Note: the PDK is modified. The flow below ran on IHP SG13G2 with a modified .lib file, in which the cells' delays, pin capacitances and power were randomly rescaled. The results are therefore not those of the original IHP SG13G2. The other PDK files (.lef, .gds, wire RC) are unchanged.

$ cat src/rtl/instr_fetch_unit.sv
// Instruction fetch unit: owns the PC, fetches one word per IRWrite edge over a req/ack
// handshake and latches it into the instruction register for the main controller.
module instr_fetch_unit #(
  parameter int unsigned       XLEN         = 32,
  parameter int unsigned       OPCODE_WIDTH = 7,
  parameter logic [XLEN-1:0]   RESET_PC     = '0,
  parameter logic [XLEN-1:0]   NOP_INSTR    = XLEN'(32'h13),
  parameter int unsigned       MEM_TIMEOUT  = 15
) (
  input  logic                    i_clk,
  input  logic                    i_rst,
  input  logic                    i_pc_write,
  input  logic                    i_ir_write,
  input  logic [XLEN-1:0]         i_pc_next,
  output logic                    o_mem_req,
  output logic [XLEN-1:0]         o_mem_addr,
  input  logic [XLEN-1:0]         i_mem_rdata,
  input  logic                    i_mem_ack,
  output logic [XLEN-1:0]         o_pc,
  output logic [XLEN-1:0]         o_instr,
  output logic [OPCODE_WIDTH-1:0] o_op_code,
  output logic                    o_instr_valid,
  output logic                    o_fetch_busy,
  output logic                    o_fetch_fault,
  output logic                    o_misalign_fault
);

  localparam int unsigned CntW = 4;

  typedef enum logic [0:0] {
    StIdle,
    StReq
  } state_e;

  state_e            r_state, w_state_next;
  logic              r_irw_d;
  logic [CntW-1:0]   r_cnt, w_cnt_next;
  logic              r_mem_req, w_mem_req_next;
  logic [XLEN-1:0]   r_mem_addr, w_mem_addr_next;
  logic [XLEN-1:0]   r_instr, w_instr_next;
  logic              r_instr_valid, w_instr_valid_next;
  logic              r_fetch_fault, w_fetch_fault_next;
  logic [XLEN-1:0]   r_pc, w_pc_next;
  logic              r_misalign, w_misalign_next;

  logic              w_start;
  logic              w_timeout;

  // The controller holds IRWrite for several states; only its rising edge starts a fetch.
  assign w_start   = i_ir_write & ~r_irw_d;
  assign w_timeout = (r_cnt == CntW'(MEM_TIMEOUT));

  always_ff @(posedge i_clk) begin
    if (i_rst) begin
      r_state       <= StIdle;
      r_irw_d       <= 1'b0;
      r_cnt         <= '0;
      r_mem_req     <= 1'b0;
      r_mem_addr    <= RESET_PC;
      r_instr       <= NOP_INSTR;
      r_instr_valid <= 1'b0;
      r_fetch_fault <= 1'b0;
      r_pc          <= RESET_PC;
      r_misalign    <= 1'b0;
    end else begin
      r_state       <= w_state_next;
      r_irw_d       <= i_ir_write;
      r_cnt         <= w_cnt_next;
      r_mem_req     <= w_mem_req_next;
      r_mem_addr    <= w_mem_addr_next;
      r_instr       <= w_instr_next;
      r_instr_valid <= w_instr_valid_next;
      r_fetch_fault <= w_fetch_fault_next;
      r_pc          <= w_pc_next;
      r_misalign    <= w_misalign_next;
    end
  end

  always_comb begin
    w_state_next       = r_state;
    w_cnt_next         = r_cnt;
    w_mem_req_next     = r_mem_req;
    w_mem_addr_next    = r_mem_addr;
    w_instr_next       = r_instr;
    w_instr_valid_next = 1'b0;
    w_fetch_fault_next = r_fetch_fault;

    unique case (r_state)
      StIdle: begin
        // Captures the PC before any same-cycle PCWrite takes effect.
        if (w_start) begin
          w_state_next    = StReq;
          w_mem_req_next  = 1'b1;
          w_mem_addr_next = r_pc;
          w_cnt_next      = '0;
        end
      end
      StReq: begin
        if (i_mem_ack) begin
          w_instr_next       = i_mem_rdata;
          w_instr_valid_next = 1'b1;
          w_mem_req_next     = 1'b0;
          w_state_next       = StIdle;
        end else if (w_timeout) begin
          w_fetch_fault_next = 1'b1;
          w_mem_req_next     = 1'b0;
          w_state_next       = StIdle;
        end else begin
          w_cnt_next = r_cnt + CntW'(1);
        end
      end
    endcase
  end

  // PC updates in any state; an in-flight fetch keeps its captured address.
  always_comb begin
    w_pc_next       = r_pc;
    w_misalign_next = r_misalign;
    if (i_pc_write) begin
      w_pc_next = {i_pc_next[XLEN-1:2], 2'b00};
      if (i_pc_next[1:0] != 2'b00) begin
        w_misalign_next = 1'b1;
      end
    end
  end

  assign o_mem_req        = r_mem_req;
  assign o_mem_addr       = r_mem_addr;
  assign o_pc             = r_pc;
  assign o_instr          = r_instr;
  assign o_op_code        = r_instr[OPCODE_WIDTH-1:0];
  assign o_instr_valid    = r_instr_valid;
  assign o_fetch_busy     = (r_state == StReq);
  assign o_fetch_fault    = r_fetch_fault;
  assign o_misalign_fault = r_misalign;

endmodule
$ cat config.mk
export PLATFORM = ihp-sg13g2
export DESIGN_NAME = instr_fetch_unit
export DESIGN_NICKNAME = d
export VERILOG_FILES = /design/src/rtl/instr_fetch_unit.sv
export SDC_FILE = /design/constraint.sdc
export NUM_CORES = 1
export LEC_CHECK = 0
export ABC_AREA = 0
export BUFFER_PORTS_ARGS = -buffer_cell sg13g2_buf_2
export CAP_MARGIN = 10
export CORE_UTILIZATION = 54
export DETAILED_ROUTE_END_ITERATION = 7
export GPL_ROUTABILITY_DRIVEN = 0
export LIB_FILES = /design/modified/sg13g2_stdcell_typ_1p20V_25C.lib
export PLACE_DENSITY = 0.87
export SLEW_MARGIN = 5
export SYNTH_ARGS = -nofsm -noshare
export SYNTH_HDL_FRONTEND = slang
export SYNTH_SLANG_ARGS = --single-unit
$ cat constraint.sdc
create_clock -name i_clk -period 2.44 [get_ports i_clk]
set_input_delay 0.366 -clock i_clk [delete_from_list [all_inputs] [get_ports i_clk]]
set_output_delay 0.366 -clock i_clk [all_outputs]
set_load 0.01 [all_outputs]
$ cat ihp-sg13g2_excerpts/config.mk
# Some lines of ihp-sg13g2/config.mk
# A value set with ?= is a default, which the design's own settings replace.
export DONT_USE_CELLS += \
sg13g2_lgcp_1 \
sg13g2_sighold \
sg13g2_slgcp_1 \
sg13g2_dfrbp_2
export MIN_ROUTING_LAYER    ?= Metal2
export MAX_ROUTING_LAYER    ?= Metal5
$ cat ihp-sg13g2_excerpts/tech.lef
# Some lines of ihp-sg13g2/lef/sg13g2_tech.lef
LAYER Metal1
  TYPE ROUTING ;
  DIRECTION HORIZONTAL ;
  PITCH 0.42 ;
  WIDTH 0.16 ;
END Metal1
LAYER Metal2
  TYPE ROUTING ;
  DIRECTION VERTICAL ;
  PITCH 0.48 ;
  WIDTH 0.20 ;
END Metal2
LAYER Metal3
  TYPE ROUTING ;
  DIRECTION HORIZONTAL ;
  PITCH 0.42 ;
  WIDTH 0.20 ;
END Metal3
LAYER Metal4
  TYPE ROUTING ;
  DIRECTION VERTICAL ;
  PITCH 0.48 ;
  WIDTH 0.20 ;
END Metal4
LAYER Metal5
  TYPE ROUTING ;
  DIRECTION HORIZONTAL ;
  PITCH 0.42 ;
  WIDTH 0.20 ;
END Metal5
# Some lines of ihp-sg13g2/lef/sg13g2_stdcell.lef
SITE CoreSite
  CLASS CORE ;
  SIZE 0.48 BY 3.78 ;
END CoreSite
$ cat ihp-sg13g2_excerpts/setRC.tcl
# Some lines of ihp-sg13g2/setRC.tcl
# Resistance in kohm and capacitance in pF, per um of wire. Final timing uses extracted values instead.
set_layer_rc -layer Metal2 -resistance 2.53519E-03 -capacitance 1.69121E-04
set_layer_rc -layer Metal3 -resistance 1.54329E-03 -capacitance 1.82832E-04
set_layer_rc -layer Metal4 -resistance 6.31424E-04 -capacitance 1.66454E-04
set_layer_rc -layer Metal5 -resistance 6.84051E-04 -capacitance 8.57431E-05
set_wire_rc -signal -resistance 2.07259E-03 -capacitance 1.73072E-04
set_wire_rc -clock -resistance 2.48603E-03 -capacitance 1.44812E-04
$ cat ihp-sg13g2_excerpts/modified/cells.lib
/* modified .lib: these are not the original PDK's values */
/* An excerpt, not the whole library; the values are the modified ones that the flow read. It holds,
   for a selection of cell families, the type with the most total area after synthesis of run 1. It
   also covers part of the worst setup path after layout of run 1. Delay tables are given for some
   arcs of that path, cut to the rows and columns near its slews and loads. The other tables are
   samples, cut to their first index points. Other cells, attributes and tables are omitted. */
/* /design/modified/sg13g2_stdcell_typ_1p20V_25C.lib (modified) */
library (sg13g2_stdcell_typ_1p20V_25C) {
  delay_model : table_lookup;
  capacitive_load_unit (1,pf);
  leakage_power_unit : "1pW";
  time_unit : "1ns";
  voltage_unit : "1V";
  input_threshold_pct_fall : 50;
  input_threshold_pct_rise : 50;
  nom_voltage : 1.2;
  output_threshold_pct_fall : 50;
  output_threshold_pct_rise : 50;
  slew_lower_threshold_pct_fall : 20;
  slew_lower_threshold_pct_rise : 20;
  slew_upper_threshold_pct_fall : 80;
  slew_upper_threshold_pct_rise : 80;
  power_lut_template (POWER_7x7ds1) {
    variable_1 : input_transition_time;
    variable_2 : total_output_net_capacitance;
  }
  lu_table_template (TIMING_DELAY_7x7ds1) {
    variable_1 : input_net_transition;
    variable_2 : total_output_net_capacitance;
  }
  power_lut_template (passive_POWER_7x1ds1) {
    variable_1 : input_transition_time;
  }
  cell (sg13g2_a21oi_1) {
    area : 9.072;
    cell_leakage_power : 105.319;
    pin (Y) {
      direction : "output";
      function : "!((A1*A2)+B1)";
      timing () {
        related_pin : "A1";
        timing_sense : negative_unate;
        timing_type : combinational;
        cell_rise (TIMING_DELAY_7x7ds1) {
          index_1 ("0.0186, 0.0966, 0.174");
          index_2 ("0.001, 0.0234");
          values ( \
            "0.0633288, 0.241249", \
            "0.0980745, 0.285069", \
            "0.117094, 0.32191" \
          );
        }
      }
      internal_power () {
        related_pin : "B1";
        rise_power (POWER_7x7ds1) {
          index_1 ("0.0186, 0.0966, 0.174");
          index_2 ("0.001, 0.0234, 0.039");
          values ( \
            "0.00302055, 0.00362321, 0.00356762", \
            "0.00294049, 0.00328801, 0.00335271", \
            "0.0031479, 0.00318491, 0.00326505" \
          );
        }
      }
    }
    pin (A1) {
      direction : "input";
      capacitance : 0.00301392;
    }
    pin (A2) {
      direction : "input";
      capacitance : 0.00304949;
    }
    pin (B1) {
      direction : "input";
      capacitance : 0.00287829;
    }
  }
  cell (sg13g2_and2_1) {
    area : 9.072;
    cell_leakage_power : 207.791;
    pin (X) {
      direction : "output";
      function : "(A*B)";
      timing () {
        related_pin : "A";
        timing_sense : positive_unate;
        timing_type : combinational;
        cell_rise (TIMING_DELAY_7x7ds1) {
          index_1 ("0.174, 0.3294, 0.6408");
          index_2 ("0.001, 0.0234, 0.039");
          values ( \
            "0.161475, 0.256763, 0.315965", \
            "0.201779, 0.301005, 0.359876", \
            "0.255521, 0.364551, 0.423279" \
          );
        }
      }
    }
    pin (A) {
      direction : "input";
      capacitance : 0.00236458;
    }
    pin (B) {
      direction : "input";
      capacitance : 0.00235859;
    }
  }
  cell (sg13g2_buf_1) {
    area : 7.2576;
    cell_leakage_power : 154.444;
    pin (X) {
      direction : "output";
      function : "A";
      timing () {
        related_pin : "A";
        timing_sense : positive_unate;
        timing_type : combinational;
        cell_rise (TIMING_DELAY_7x7ds1) {
          index_1 ("0.0186, 0.0966, 0.174, 0.3294");
          index_2 ("0.001, 0.0234, 0.039, 0.0648");
          values ( \
            "0.0646112, 0.14991, 0.206558, 0.300065", \
            "0.107867, 0.193996, 0.250738, 0.344097", \
            "0.134924, 0.222013, 0.278646, 0.372163", \
            "0.17278, 0.263515, 0.320042, 0.413136" \
          );
        }
      }
    }
    pin (A) {
      direction : "input";
      capacitance : 0.0024671;
    }
  }
  cell (sg13g2_dfrbpq_1) {
    area : 48.9888;
    cell_leakage_power : 464.57;
    pin (Q) {
      direction : "output";
      function : "IQ";
      timing () {
        related_pin : "CLK";
        timing_sense : non_unate;
        timing_type : rising_edge;
        cell_rise (TIMING_DELAY_7x7ds1) {
          index_1 ("0.0186, 0.0966");
          index_2 ("0.001, 0.0234");
          values ( \
            "0.139118, 0.197185", \
            "0.172556, 0.231135" \
          );
        }
      }
    }
    pin (CLK) {
      direction : "input";
      capacitance : 0.00351749;
      internal_power () {
        rise_power (passive_POWER_7x1ds1) {
          index_1 ("0.0186, 0.0966, 0.174");
          values ( \
            "0.0152446, 0.0147115, 0.0147479" \
          );
        }
      }
    }
    pin (D) {
      direction : "input";
      capacitance : 0.00180292;
    }
    pin (RESET_B) {
      direction : "input";
      capacitance : 0.00646006;
    }
    ff (IQ,IQN) {
      clear : "RESET_B'";
      clocked_on : "CLK";
      next_state : "D";
    }
  }
  cell (sg13g2_inv_1) {
    area : 5.4432;
    cell_leakage_power : 72.4537;
    pin (Y) {
      direction : "output";
      function : "!(A)";
      timing () {
        related_pin : "A";
        timing_sense : negative_unate;
        timing_type : combinational;
        cell_rise (TIMING_DELAY_7x7ds1) {
          index_1 ("0.0186, 0.0966, 0.174");
          index_2 ("0.001, 0.0234");
          values ( \
            "0.0178913, 0.0738603", \
            "0.0346551, 0.11082", \
            "0.0430296, 0.140096" \
          );
        }
      }
    }
    pin (A) {
      direction : "input";
      capacitance : 0.00312552;
    }
  }
  cell (sg13g2_mux2_1) {
    area : 18.144;
    cell_leakage_power : 347.338;
    pin (X) {
      direction : "output";
      function : "(!S*A0)+(S*A1)";
      timing () {
        related_pin : "A0";
        timing_sense : positive_unate;
        timing_type : combinational;
        cell_rise (TIMING_DELAY_7x7ds1) {
          index_1 ("0.0186, 0.0966");
          index_2 ("0.001, 0.0234, 0.039");
          values ( \
            "0.074652, 0.141382, 0.183326", \
            "0.108209, 0.175254, 0.217289" \
          );
        }
      }
    }
    pin (A0) {
      direction : "input";
      capacitance : 0.00305861;
    }
    pin (A1) {
      direction : "input";
      capacitance : 0.00317307;
    }
    pin (S) {
      direction : "input";
      capacitance : 0.00555534;
    }
  }
  cell (sg13g2_nand2_1) {
    area : 7.2576;
    cell_leakage_power : 77.1833;
    pin (Y) {
      direction : "output";
      function : "!(A*B)";
      timing () {
        related_pin : "B";
        timing_sense : negative_unate;
        timing_type : combinational;
        cell_fall (TIMING_DELAY_7x7ds1) {
          index_1 ("0.174, 0.3294");
          index_2 ("0.001, 0.0234");
          values ( \
            "0.0776698, 0.206177", \
            "0.0969498, 0.259965" \
          );
        }
      }
      internal_power () {
        related_pin : "B";
        rise_power (POWER_7x7ds1) {
          index_1 ("0.0186, 0.0966");
          index_2 ("0.001, 0.0234, 0.039");
          values ( \
            "0.00222505, 0.00239335, 0.00236519", \
            "0.00205104, 0.00223807, 0.002244" \
          );
        }
      }
    }
    pin (A) {
      direction : "input";
      capacitance : 0.00337654;
    }
    pin (B) {
      direction : "input";
      capacitance : 0.0034844;
    }
  }
  cell (sg13g2_nor3_1) {
    area : 9.072;
    cell_leakage_power : 131.216;
    pin (Y) {
      direction : "output";
      function : "!(A+B+C)";
      timing () {
        related_pin : "A";
        timing_sense : negative_unate;
        timing_type : combinational;
        cell_rise (TIMING_DELAY_7x7ds1) {
          index_1 ("0.0186, 0.0966");
          index_2 ("0.001, 0.0234, 0.039");
          values ( \
            "0.0790696, 0.28387, 0.424506", \
            "0.10541, 0.312074, 0.453151" \
          );
        }
      }
    }
    pin (A) {
      direction : "input";
      capacitance : 0.00267977;
    }
    pin (B) {
      direction : "input";
      capacitance : 0.00268981;
    }
    pin (C) {
      direction : "input";
      capacitance : 0.0025799;
    }
  }
  cell (sg13g2_o21ai_1) {
    area : 9.072;
    cell_leakage_power : 112.71;
    pin (Y) {
      direction : "output";
      function : "!((A1+A2)*B1)";
      timing () {
        related_pin : "A1";
        timing_sense : negative_unate;
        timing_type : combinational;
        cell_rise (TIMING_DELAY_7x7ds1) {
          index_1 ("0.0186, 0.0966");
          index_2 ("0.001, 0.0234");
          values ( \
            "0.0574837, 0.192319", \
            "0.0819995, 0.220188" \
          );
        }
      }
    }
    pin (A1) {
      direction : "input";
      capacitance : 0.00397843;
    }
    pin (A2) {
      direction : "input";
      capacitance : 0.00394191;
    }
    pin (B1) {
      direction : "input";
      capacitance : 0.00378736;
    }
  }
  cell (sg13g2_or2_1) {
    area : 9.072;
    cell_leakage_power : 98.8097;
    pin (X) {
      direction : "output";
      function : "(A+B)";
      timing () {
        related_pin : "A";
        timing_sense : positive_unate;
        timing_type : combinational;
        cell_rise (TIMING_DELAY_7x7ds1) {
          index_1 ("0.0186, 0.0966, 0.174");
          index_2 ("0.001, 0.0234, 0.039");
          values ( \
            "0.0834227, 0.181065, 0.245346", \
            "0.138425, 0.236841, 0.301201", \
            "0.173896, 0.273599, 0.337897" \
          );
        }
      }
    }
    pin (A) {
      direction : "input";
      capacitance : 0.00274031;
    }
    pin (B) {
      direction : "input";
      capacitance : 0.0025498;
    }
  }
  cell (sg13g2_tiehi) {
    area : 7.2576;
    cell_leakage_power : 66.776;
    pin (L_HI) {
      direction : "output";
      function : "1";
    }
  }
}
# results with the modified .lib
---- Yosys cells after proc, flatten, opt, wreduce, memory -nomap -nowiden ----
Cells that the tools add are included.
cells by class
  $add $sub $neg .......................... 1
  multiply operators ...................... 0
  div/mod/pow operators ................... 0
  order comparisons ....................... 0
  eq/ne operators ......................... 5
  shift operators ......................... 0
  mux-type cells .......................... 13
  bitwise operators ....................... 4
  reduce and logical (&&, ||, !) cells .... 8
operators with widths
  kind                                                                      count
  4-bit two-way mux                                                         3
  4-bit case mux with 2 select lines                                        1
  2-bit AND reduction                                                       4
  1-bit two-way mux                                                         7
  2-bit inequality test (second input constant)                             3
  3-bit AND reduction                                                       2
  4-bit by 1-bit adder with 4-bit output (second input constant)            1
  4-bit == test (second input constant)                                     1
  1-bit case mux with 2 select lines                                        2
  3-bit by 2-bit inequality test with 1-bit output (second input constant)  1
  1-bit NOT                                                                 3
  2-bit nonzero test                                                        1
  2-bit OR reduction                                                        1
  1-bit bitwise AND                                                         1
word-level totals
  register bits ........................... 102
  bits in latches ......................... 0
  memory bits (writable) .................. 0
  memory bits (read-only) ................. 0
  input port bits ......................... 69
  word-level logic and storage cells ...... 41
  memories kept ........................... 0

---- Longest topological paths before layout ----
Gate-level depths: netlist of run 1.
  depth after elaboration ................. 4
  mapped depth ............................ 7
  mapped depth without buffers ............ 4

---- Worst setup path before layout of run 1 ----
No wires, ideal clock.
  path kind ............................... input to register
  from .................................... input i_ir_write
  to ...................................... register r_mem_req (netlist: o_mem_req)
  setup time .............................. 0.134 ns
  data arrival time ....................... 1.019 ns
  path slack .............................. 1.287 ns
  stages .................................. 5
  buffers on the path ..................... 2
  cell sequence ........................... inv_1 or3_1 buf_8 buf_16 a221oi_1
between the ends
  word-level cells in the longest chain between the ends .. 3
ends and longest elaborated chain
  what                             line  RTL
  from (decl)                      13    input logic i_ir_write,
  1-bit bitwise AND                50    assign w_start = i_ir_write & ~r_irw_d;
  2-bit inequality test (no line)  --
  2-bit AND reduction (no line)    --
  to (signal assigned)             69    r_mem_req <= w_mem_req_next;
  to (decl)                        38    logic r_mem_req, w_mem_req_next;
Every way passes these cells.
A chain may end at the register's enable or synchronous reset.

---- Worst setup path after layout of run 1 ----
  from .................................... register r_state (netlist: o_fetch_busy)
  to ...................................... register r_instr[26] (netlist: o_instr[26])
between the ends
  word-level cells in the longest chain between the ends .. 1
ends and longest elaborated chain
  what                           line  RTL
  from (decl)                    35    state_e r_state, w_state_next;
  from (signal assigned)         55    r_state <= StIdle;
  from (signal assigned)         66    r_state <= w_state_next;
  2-bit AND reduction (no line)  --
  to (signal assigned)           71    r_instr <= w_instr_next;
  to (decl)                      40    logic [XLEN-1:0] r_instr, w_instr_next;
Every way passes these cells.

---- Cells and area after synthesis of run 1, for the excerpt's cell types ----
cells by type
  cell              count  area of all instances (µm²)
  dfrbpq_1          102    4,996.9
  nand2_1           150    1,088.6
  a21oi_1           95     861.8
  buf_1             33     239.5
  mux2_1            3      54.4
  nor3_1            4      36.3
  inv_1             6      32.7
  o21ai_1           3      27.2
  or2_1             3      27.2
  and2_1            1      9.1
  tiehi             1      7.3
  other types (14)  57     682.2
  total             458    8,063.2

---- Slew, load and delay along the final worst setup path of run 1 ----
With extracted wires. A load is pins plus wire; the timer also models wire resistance, so a delay can differ from the table's value at that load.
launch
  path kind ............................... register to register
  clock arrival at the launching flip-flop .. 0.4616 ns
arcs
  cell      pins      edges         wire delay to the input (ns)  input slew (ns)  fanout  load capacitance (pF)  arc delay (ns)
  dfrbpq_1  CLK to Q  rise to rise  0.0000                        0.0531           3       0.0147                 0.1894
  buf_1     A to X    rise to rise  0.0001                        0.0605           8       0.0344                 0.2130
  and2_1    A to X    rise to rise  0.0006                        0.1891           7       0.0348                 0.3041
  buf_1     A to X    rise to rise  0.0003                        0.2015           7       0.0353                 0.2725
  buf_1     A to X    rise to rise  0.0001                        0.1951           8       0.0386                 0.2825
  nand2_1   B to Y    rise to fall  0.0004                        0.2120           1       0.0044                 0.1032
  a21oi_1   A1 to Y   fall to rise  0.0000                        0.0617           1       0.0069                 0.1308
at the end point
  data arrival time ....................... 1.9587 ns
  data required time ...................... 2.7732 ns
  path slack .............................. 0.8145 ns

# results with the modified .lib
==> metrics.md, run 1 <==
| Metric | Value |
|---|---|
| Status | complete, but fails checks |
| Violated checks | fanout limit |
| Area used by multi-input combinational logic | 2520 um^2 |
| Crit end category | flip-flop |
| Die ar. | 24,700 um^2 |
| CP Launch Type | flip-flop |
| Sw Ratio | 14.4% |
| Ant. Diodes | 0 |
| Max-fanout violation count | 1 |
| Synth cell count leaders | 150 x nand2_1, 102 x dfrbpq_1, 95 x a21oi_1 |
| Die height | 157 um |
| Yosys warns | 1 |
| Crit path max-delay cell type | and2_1 |
| CTS clk-pin slew, worst paths | about 0.050 ns |
| Max-cap viol count | 0 |
| Skew final | 0.00321 ns |
| Area share of the largest cell type after synthesis | between 60% and 70% |
| Fin crit share | about two thirds |
| Metal2 wire length | between 10 and 15 mm |
| Filler cells | roughly 650 |
| Post-Route WL | between 15 and 20 mm |
| Post-CTS sizing | 0 |
| Clock Path Buffers | 2 |
| Hold Crit Class | in -> reg |
| Most numerous cell in the Yosys netlist | nand2_1 |
| Root Driver | buf_4 |
| Register Area | 5000 um^2 |
| Crit path max fanout | 8 |
| TritonRoute pass-1 iters | 4 |
| WHS Endpoint | r_irw_d$_SDFF_PP0_ |
| Worst r2r src | o_fetch_busy$_SDFF_PP0_ |
| Max-slew violations | 0 |
| DR iter-0 viols | 211 |
| Flop pwr share | about 73% |
| Peak supply drop | just under 0.007 V |
| Hold-fix buffers at CTS | 0 |
| Largest net degree at the start of global routing | 17 |
| Total congestion overflow | 0 |
| Starting Density | a little under three fifths |
| Mapped cell area | around 8100 um^2 |
| Hold Path Depth | 3 |
| ANT nets after route | 0 |
| WP data required | 2.77 ns |
| RSZ-0062 raised after global routing | false |
| HPWL Detailed | ~14 mm |
| Clock power frac | roughly a fifth |
| Logic gate share of total power | ~5.4% |
| Period minus WS final | about 1.6 ns |
| DRC | 0 |
| Cells after Synth | 458 |
| DR WL Metal4 | 270 um |
| Nets | slightly above 800 |
| Distinct cells, synth | 25 |
| RR Endpoint | o_instr[26]$_SDFFE_PP0P_ |
| Top cells by area, synth | dfrbpq_1 62%, nand2_1 14%, a21oi_1 11%, nand2b_1 3.4%, buf_1 3.0% |
| Core area | around 14,000 um^2 |
| Port buffer count | ~170 |
| Well Taps | 0 |
| Synth Flop Type | dfrbpq_1 |
| Number of global-route vias before repair | roughly 3.9k |
| Initial antenna violation count | 0 |
| Die Width | about 160 um |
| Post-synthesis average cell area | approximately 18 um^2 |
| GRT Util Overall | roughly a tenth |
| # clock sinks | 102 |
| Layout cell share with drive strength beyond 1 | between 20 and 30% |
| Flop2flop setup slack | ~0.81 ns |
| Metal3 WL post-DR | about 6.8 mm |
| CTS tree | done |
| CP max stage delay | approximately 0.30 ns |
| Seq cells post-synth | between 100 and 150 |
| Vias after detailed routing | ~3.8k |
| Fmax | between 600 and 700 MHz |
| Post-DR wirelength/cell | 22.7 um |
| Clock Latency Late Sink | ~0.46 ns |
| H-tree levels | 4 |
| NetSw | about 0.63 mW |
| Hold Vio Cnt, Final | 0 |
| Internal cell power | between 3 and 4 mW |
| Reg2reg path depth | 6 |
| Area added between synthesis and finish | 33.4% |
| Kind of critical path | reg -> reg |
| Lkg Pwr | between 300 and 400 nW |
| Setup bufs post-CTS | 0 |
| Worst slew pin tran | between 0.2 and 0.3 ns |
| Worst Path Arrival | 1.96 ns |
| Hold_sp | i_ir_write |
| P per Cell Area | approximately 400 nW/um^2 |
| Relative slew margins | 89.8% |
| First-pass GRT wire length | approximately 26 mm |
| IO Pins | 177 |
| Row cnt | 31 |
| Tot Pwr | between 4 and 5 mW |
| Via density | 4.98 |
| Setup TNS | 0 ns |
| Most common cell on crit path | buf_1 |
| Cells along the critical path | buf_1 -> and2_1 -> buf_1 -> buf_1 -> nand2_1 -> a21oi_1 |
| Cts bufs inserted | 17 |
| Final setup vio count | 0 |
| Yosys top cell by area | dfrbpq_1 |
| Sequential share of the synthesized area | about three fifths |
==> state kept, by name, indices dropped and copies added (netlist names) <==
name / cells
o_fetch_fault: 1
r_irw_d: 1
o_mem_req: 1
o_instr: 32
o_fetch_busy: 1
o_mem_addr: 30
o_pc: 30
o_misalign_fault: 1
r_cnt: 4
o_instr_valid: 1
==> stage by stage <==
step                      utilization, %  hold slack (ns)  worst slack [ns]  instances  area, um^2
after global placement              71.6            0.277             0.903        735       10200
after detailed placement            71.6            0.284             0.790        735       10200
after global routing                75.3           0.0695             0.673        762       10800
after floorplan                        -            0.273              1.29        562        8820
final                               75.3           0.0979             0.814        762       10800
after CTS                           75.3           0.0864             0.836        762       10800
==> kinds of logic after synthesis <==
family          Yosys count  share of synthesized area, %
other cells               2                         0.180
flops                   102                          62.0
buf+inv                  51                          6.64
compound gates          100                          11.3
mux                       3                         0.675
simple gates            200                          19.2
==> worst max path at each step <==
| stage | from | to | slack (ns) |
|---|---|---|---|
| floorplan | i_ir_write | o_mem_req$_SDFFE_PP0P_ | 1.29 |
| global placement | i_ir_write | o_mem_addr[25]$_SDFFE_PP0P_ | 0.90 |
| detailed placement | i_mem_ack | o_instr[26]$_SDFFE_PP0P_ | 0.79 |
| CTS | o_fetch_busy$_SDFF_PP0_ | o_instr[26]$_SDFFE_PP0P_ | 0.84 |
| global route | o_fetch_busy$_SDFF_PP0_ | o_instr[26]$_SDFFE_PP0P_ | 0.67 |
| finish | o_fetch_busy$_SDFF_PP0_ | o_instr[26]$_SDFFE_PP0P_ | 0.81 |
==> metal layers <==
layer,vias to the layer above,track usage [%],part of all wire [%]
Metal5,-,0,0
Metal4,0,0,1.6
Metal1,2051,-,-
Metal2,1690,25.8,59
Metal3,55,13.0,40
==> layout make-up <==
type                       instances  area share (%)
clock buffer                      27            4.99
inverter                           6           0.304
sequential                       102            46.4
multi-input combinational        303            23.4
tie                              106            7.15
timing repair buffer             218            17.7
==> worst max-delay path: cells and delay by family (launching register included) <==
kind / cells / cell delay [ns]
AOI/OAI and AO/OA: 1 / 0.13
buffers and inverters: 3 / 0.76
DFF: 1 / 0.19
and+or+nand+nor: 2 / 0.40
==> power by group through the flow <==
stage	Combinational, mW	Sequential (mW)	Clock, mW
final	0.238	3.22	0.937
after global routing	0.264	3.22	1.02
after global placement	0.226	3.27	0
after floorplan	0.137	3.28	0
after CTS	0.235	3.22	0.957
after detailed placement	0.234	3.27	0
==> layout by cell type (no fill, tap or decap) <==
master	synthesis	layout
a21oi_1	95	95
a221oi_1	1	1
a22oi_1	1	1
and2_1	1	1
buf_1	33	42
buf_2	1	175
buf_4	3	12
buf_8	7	16
dfrbpq_1	102	102
inv_1	6	6
mux2_1	3	3
nand2_1	150	150
nand2b_1	30	30
nand3_1	3	3
nor2_1	4	4
nor2b_1	2	2
nor3_1	4	4
nor3_2	1	1
nor4_1	1	1
o21ai_1	3	3
or2_1	3	3
or3_1	1	1
tiehi	1	102
tielo	1	4
Power figures use the tool's default switching activity.
==> run 2: changes to the inputs <==
--- a/config.mk
+++ b/config.mk
@@ -8,11 +8,11 @@
 export ABC_AREA = 0
 export BUFFER_PORTS_ARGS = -buffer_cell sg13g2_buf_2
 export CAP_MARGIN = 10
-export CORE_UTILIZATION = 54
+export CORE_UTILIZATION = 50
 export DETAILED_ROUTE_END_ITERATION = 7
 export GPL_ROUTABILITY_DRIVEN = 0
 export LIB_FILES = /design/modified/sg13g2_stdcell_typ_1p20V_25C.lib
-export PLACE_DENSITY = 0.87
+export PLACE_DENSITY = 0.81
 export SLEW_MARGIN = 5
 export SYNTH_ARGS = -nofsm -noshare
 export SYNTH_HDL_FRONTEND = slang
==> constraint.sdc (replaced) <==
create_clock -name i_clk -period 1.5 [get_ports i_clk]
set_input_delay 0.225 -clock i_clk [delete_from_list [all_inputs] [get_ports i_clk]]
set_output_delay 0.225 -clock i_clk [all_outputs]
set_load 0.01 [all_outputs]
# results with the modified .lib
==> run 2 against run 1 <==
  * The run still ends with fanout limit unresolved
  * Register-to-register slack got worse by 0.54 ns
  * Final cell count rose by 9.3%
  * Hold slack got worse by 0.072 ns
  * Routed wire length rose by 10%
  * Critical path depth rose by 2
  * Sequential cell count did not move
  * Via count rose by 9.8%
  * Largest power group unchanged
  * Non-clock buffer count rose by 71
  * Design area rose by 10%
  * First-iteration DRC count fell by 10%
  * Clock power rose by 64%
  * Sequential share of layout area fell by 4.3 points
==> metrics.md, run 2 (same netlist as run 1, synthesis figures left out) <==
| Metric | Value |
|---|---|
| Layout cell share with drive strength beyond 1 | 25.2% (-1.6 points) |
| Peak supply drop | 0.0113 V (+64%) |
| Violated checks | fanout limit |
| Crit path max fanout | 8 (unchanged) |
| Period minus WS final | between 1 and 1.5 ns |
| Max-slew violations | 0 (unchanged) |
| Most frequent cells in the layout | 179 x buf_2, 150 x nand2_1, 102 x dfrbpq_1, 102 x tiehi, 95 x a21oi_1 |
| Worst r2r src | o_fetch_busy$_SDFF_PP0_ |
| H-tree levels | 4 (unchanged) |
| Skew final | 0.00565 ns (+0.00244 ns) |
| Placement Setup Slack | 0.176 ns (-0.614 ns) |
| Die height | 162 um (+3.1%) |
| Post-DR wirelength/cell | 22.9 um (+0.91%) |
| Worst Path Arrival | 1.71 ns (-0.25 ns) |
| Setup bufs post-CTS | 0 (unchanged) |
| Vias after detailed routing | 4,168 (+9.8%) |
| Die Width | 162 um (+3.1%) |
| Number of global-route vias before repair | 4,227 (+8.9%) |
| DR iter-0 viols | 190 (-10%) |
| Area added between synthesis and finish | 47.1% |
| Relative slew margins | 89.9% (+0.15 points) |
| WP data required | 1.82 ns (-0.95 ns) |
| HPWL Detailed | 14.0 mm (-2.8%) |
| Max-fanout violation count | 1 (unchanged) |
| Placed Cells | 746 (+1.5%) |
| DR WL Metal4 | 607 um (+120%) |
| Row cnt | 33 (+6.5%) |
| IO Pins | 177 (unchanged) |
| RSZ-0062 raised after global routing | false |
| Hold_sp | i_pc_next[1] |
| DRC | 0 (unchanged) |
| Starting Density | 51.0% (-5.4 points) |
| P per Cell Area | 612 nW/um^2 (+50%) |
| Port buffer count | 172 (unchanged) |
| Well Taps | 0 (unchanged) |
| Fin crit share | between 90 and 100% |
| Hold Vio Cnt, Final | 0 (unchanged) |
| Max FFs per register | 32 (unchanged) |
| Root Driver | buf_4 |
| Max-cap viol count | 0 (unchanged) |
| Hold Crit Class | in -> reg |
| GRT Util Overall | 9.83% (+0.48 points) |
| Util after Layout | 75.0% (-0.29 points) |
| Crit end category | flip-flop |
| Metal3 WL post-DR | 7.12 mm (+4.0%) |
| Via density | 5.00 (+0.44%) |
| CTS tree | done |
| Fmax | 723 MHz |
| Setup TNS | 0 ns (unchanged) |
| Setup crit start | i_ir_write |
| Post-Route WL | 19.1 mm (+10%) |
| CTS clk-pin slew, worst paths | 0.05 ns (about the same) |
| Status | complete, but fails checks |
| # clock sinks | 102 (unchanged) |
| Worst slew pin tran | 0.253 ns (-0.00368 ns) |
| TritonRoute pass-1 iters | 4 (unchanged) |
| Setup ws final | 0.116 ns (-0.699 ns) |
| ANT nets after route | 0 (unchanged) |
| Commonest non-fill, non-tap cell in the layout | buf_2 |
| Kind of critical path | in -> reg |
| Largest net degree at the start of global routing | 17 (unchanged) |
| Core area | 15,800 um^2 (+11%) |
| Lkg Pwr | 392 nW (+22%) |
| Total congestion overflow | 0 (unchanged) |
| CP Launch Type | primary input |
| Clock Latency Late Sink | 0.46 ns (about the same) |
| Layout Cells excl Fill | 833 (+9.3%) |
| Post-CTS sizing | 0 (unchanged) |
| Clock Path Buffers | 2 (unchanged) |
| Initial antenna violation count | 0 (unchanged) |
| Cts bufs inserted | 17 (unchanged) |
| Final setup vio count | 0 (unchanged) |
| Metal2 wire length | 11.4 mm (+12%) |
| Ant. Diodes | 0 (unchanged) |
| Nets | 894 (+8.6%) |
| Filler cells | 654 (+0.93%) |
| Die ar. | 26,200 um^2 (+6.2%) |
| First-pass GRT wire length | 29.5 mm (+12%) |
[run 2: stage by stage]
step	power [mW]	hold WS, ns	instance area, um^2
3_3_place_gp	5.70	0.270	10300
4_1_cts	7.27	0.00990	11900
3_5_place_dp	5.72	0.272	10300
6_report	7.26	0.0254	11900
5_1_grt	7.45	0.000722	11900
2_1_floorplan	5.55	0.273	8820
[run 2: final cells by class]
cell class / count / area, um^2 / share of cell area, %
inverters: 6 / 32.7 / 0.275
clock buffers: 27 / 537 / 4.53
repair buffers: 289 / 3010 / 25.4
tie cells: 106 / 769 / 6.49
multi-input cells: 303 / 2520 / 21.2
flip-flops and latches: 102 / 5000 / 42.1
[run 2: power by group]
part           switching, mW  internal, mW
logic                  0.262         0.219
registers             0.0458          5.20
clock network          0.756         0.780
[run 2: final timing paths]
kind | slack [ns] | cells past startpoint | end
hold reg to reg | 0.29 | 2 | o_fetch_fault$_SDFFE_PP0P_
setup reg to reg | 0.27 | 5 | r_cnt[2]$_SDFFE_PP0P_
setup / recovery | 0.12 | 8 | r_cnt[2]$_SDFFE_PP0P_
hold / removal | 0.03 | 3 | o_misalign_fault$_SDFFE_PP0P_
[run 2: timing repair]
| item | 4_1_cts | 5_1_grt |
|---|---|---|
| hold buffers | 60 | 0 |
| hold endpoints to repair | 60 | 0 |
| setup endpoints to repair | 0 | 0 |
[run 2: critical path, cell delays in order]
cell	delay, ns
dlygate4sd3_1	0.49
buf_2	0.12
inv_1	0.06
or3_1	0.20
buf_4	0.21
buf_1	0.14
a22oi_1	0.11
nor4_1	0.16
[run 2: routing by layer]
| layer | part of all wire, % | vias to the layer above | GRT usage [%] |
|---|---|---|---|
| Metal3 | 37 | 85 | 12.8 |
| Metal5 | 0 | - | 0 |
| Metal2 | 60 | 1890 | 27.9 |
| Metal4 | 3.2 | 0 | 0.466 |
| Metal1 | - | 2193 | - |
==> run 3: changes to the inputs <==
--- a/config.mk
+++ b/config.mk
@@ -12,7 +12,7 @@
 export DETAILED_ROUTE_END_ITERATION = 7
 export GPL_ROUTABILITY_DRIVEN = 0
 export LIB_FILES = /design/modified/sg13g2_stdcell_typ_1p20V_25C.lib
-export PLACE_DENSITY = 0.81
+export PLACE_DENSITY = 0.79
 export SLEW_MARGIN = 5
 export SYNTH_ARGS = -nofsm -noshare
 export SYNTH_HDL_FRONTEND = slang
# results with the modified .lib
==> run 3 against run 2 <==
  * The run still ends with fanout limit unresolved
  * First-iteration DRC count increased by 16%
  * Die area unchanged
  * Register-to-register slack got worse by 0.04 ns
  * Count of clock-buffer cells in the layout unchanged
==> metrics.md, run 3 (same netlist as run 1, synthesis figures left out) <==
| Metric | Value |
|---|---|
| First-pass GRT wire length | 30.4 mm (+3.2%) |
| Violated checks | fanout limit |
| Post-DR wirelength/cell | 23.9 um (+4.3%) |
| Hold_sp | i_pc_next[1] |
| Most frequent cells in the layout | 179 x buf_2, 150 x nand2_1, 102 x dfrbpq_1, 102 x tiehi, 95 x a21oi_1 |
| Clock Latency Late Sink | 0.47 ns (about the same) |
| Max-fanout violation count | 1 (unchanged) |
| GRT Util Overall | 10.2% (+0.38 points) |
| RR Endpoint | o_instr[31]$_SDFFE_PP0P_ |
| Max-cap viol count | 0 (unchanged) |
| Setup ws final | 0.102 ns (-0.0143 ns) |
| Cts bufs inserted | 17 (unchanged) |
| Initial antenna violation count | 0 (unchanged) |
| Max-slew violations | 0 (unchanged) |
| Vias after detailed routing | 4,231 (+1.5%) |
| Commonest non-fill, non-tap cell in the layout | buf_2 |
| DR iter-0 viols | 221 (+16%) |
| Clock Path Buffers | 2 (unchanged) |
| Ant. Diodes | 0 (unchanged) |
| Crit end category | flip-flop |
| Placed Cells | 740 (-0.80%) |
| Setup bufs post-CTS | 0 (unchanged) |
| Well Taps | 0 (unchanged) |
| Port buffer count | 172 (unchanged) |
| IO Pins | 177 (unchanged) |
| NetSw | 1.09 mW (+2.2%) |
| Largest delay contributor family on the critical path | buffers and inverters |
| RSZ-0062 raised after global routing | false |
| Layout Cells excl Fill | 829 (-0.48%) |
| Fin crit share | 93.2% (+0.95 points) |
| Worst Path Arrival | 1.73 ns (+0.02 ns) |
| Clock power frac | 21.4% (+0.2 points) |
| Die height | 162 um (unchanged) |
| Flop pwr share | 72.0% (-0.2 points) |
| Row cnt | 33 (unchanged) |
| Sw Ratio | 14.9% (+0.28 points) |
| Die ar. | 26,200 um^2 (unchanged) |
| Core area | 15,800 um^2 (unchanged) |
| DRC | 0 (unchanged) |
| WHS Endpoint | o_misalign_fault$_SDFFE_PP0P_ |
| Root Driver | buf_4 |
| # clock sinks | 102 (unchanged) |
| TritonRoute pass-1 iters | 4 (unchanged) |
| Area added between synthesis and finish | 46.7% |
| Hold-fix buffers at CTS | 62 (+3.3%) |
| Via density | 5.10 (+2.0%) |
| CTS tree | done |
| CP bufs+invs | 3 (-2) |
| Crit path max fanout | 8 (unchanged) |
| Largest net degree at the start of global routing | 17 (unchanged) |
| Kind of critical path | in -> reg |
| Hold Crit Class | in -> reg |
| Flop2flop setup slack | 0.23 ns (-0.04 ns) |
| Nets | 890 (-0.45%) |
| Starting Density | 51.0% (unchanged) |
| Max FFs per register | 32 (unchanged) |
| Worst slew pin tran | 0.289 ns (+0.0368 ns) |
| CTS clk-pin slew, worst paths | 0.06 ns (about the same) |
| Hold Vio Cnt, Final | 0 (unchanged) |
| Crit path max-delay cell type | dlygate4sd3_1 |
| Die Width | 162 um (unchanged) |
| WP data required | 1.83 ns (about the same) |
| Setup TNS | 0 ns (unchanged) |
| Layout cell share with drive strength beyond 1 | 25.2% (about the same) |
| Skew final | 0.00572 ns (+0.0000630 ns) |
| ANT nets after route | 0 (unchanged) |
| P per Cell Area | 616 nW/um^2 (+0.54%) |
| Placement Setup Slack | 0.202 ns (+0.0263 ns) |
| Post-CTS sizing | 0 (unchanged) |
| Lkg Pwr | 390 nW (-0.32%) |
| Fmax | 715 MHz (-1.0%) |
| Logic gate share of total power | 6.6% (about the same) |
| Post-Route WL | 19.8 mm (+3.8%) |
| Period minus WS final | 1.40 ns (+0.0143 ns) |
| Number of global-route vias before repair | 4,330 (+2.4%) |
| Util after Layout | 74.9% (-0.17 points) |
| Internal cell power | 6.20 mW (about the same) |
| CP max stage delay | 0.48 ns (about the same) |
| Worst r2r src | o_fetch_busy$_SDFF_PP0_ |
| Relative slew margins | 88.5% (-1.5 points) |
| Cells along the critical path | dlygate4sd3_1 -> buf_2 -> and2_1 -> buf_1 -> nand2_1 -> a21oi_1 |
| Status | complete, but fails checks |
| Total congestion overflow | 0 (unchanged) |
| HPWL Detailed | 14.1 mm (+0.82%) |
| Final setup vio count | 0 (unchanged) |
| H-tree levels | 4 (unchanged) |
| Hold Path Depth | 3 (unchanged) |
| Peak supply drop | 0.0105 V (-7.4%) |
| Reg2reg path depth | 4 (-1) |
| CP Launch Type | primary input |
==> run 3: changes by cell type in the layout (fill, tap and decap cells not counted), sizes merged <==
| cell | previous run | this run |
|---|---|---|
| buf | 256 | 250 |
| dlygate4sd3 | 60 | 62 |
==> run 3: worst register-to-register path: cells and delay by family, from the launching register on <==
kind,cells,stage delay [ns]
flops,1,0.23
buf+inv,1,0.32
simple gates,2,0.43
compound gates,1,0.16
==> run 3: power by group through the flow <==
stage               clock (mW)  combinational, mW  sequential, mW
floorplan                    0              0.223            5.33
global placement             0              0.378            5.32
detailed placement           0              0.388            5.32
CTS                       1.58              0.467            5.24
global route              1.69              0.529            5.24
finish                    1.56              0.482            5.24
==> run 3: layout make-up <==
type                       count  area, um^2
clock buffer                  27         537
fill                         676        3980
inverter                       6        32.7
multi-input combinational    303        2520
sequential                   102        5000
tie                          106         769
timing repair buffer         285        2980
==> run 3: metrics by stage <==
step	hold slack, ns	instance area (um^2)	total power [mW]
after floorplan	0.273	8820	5.55
after global placement	0.273	10300	5.70
after detailed placement	0.283	10300	5.71
after CTS	0.000112	11800	7.29
after global routing	0.00500	11800	7.46
final	0.0188	11800	7.28
==> run 3: metal layers <==
layer	global-route usage [%]	share of wire [%]	wire, um	up-vias
Metal1	-	-	-	2189
Metal2	29.1	59	11700	1925
Metal3	13.4	37	7310	117
Metal4	0.242	4.0	802	0
Metal5	0	0	0	-
==> run 3: how the worst max path moves through the flow <==
stage                                        from                     endpoint  slack, ns  cells after the start
final                                   i_mem_ack     o_instr[31]$_SDFFE_PP0P_       0.10                      6
after global routing                    i_mem_ack     o_instr[21]$_SDFFE_PP0P_      0.003                      6
after CTS                              i_ir_write  o_mem_addr[18]$_SDFFE_PP0P_       0.17                      8
after detailed placement               i_ir_write  o_mem_addr[18]$_SDFFE_PP0P_       0.20                      7
after global placement                 i_ir_write  o_mem_addr[28]$_SDFFE_PP0P_       0.26                      7
after floorplan           o_fetch_busy$_SDFF_PP0_       o_mem_req$_SDFFE_PP0P_       0.45                      5
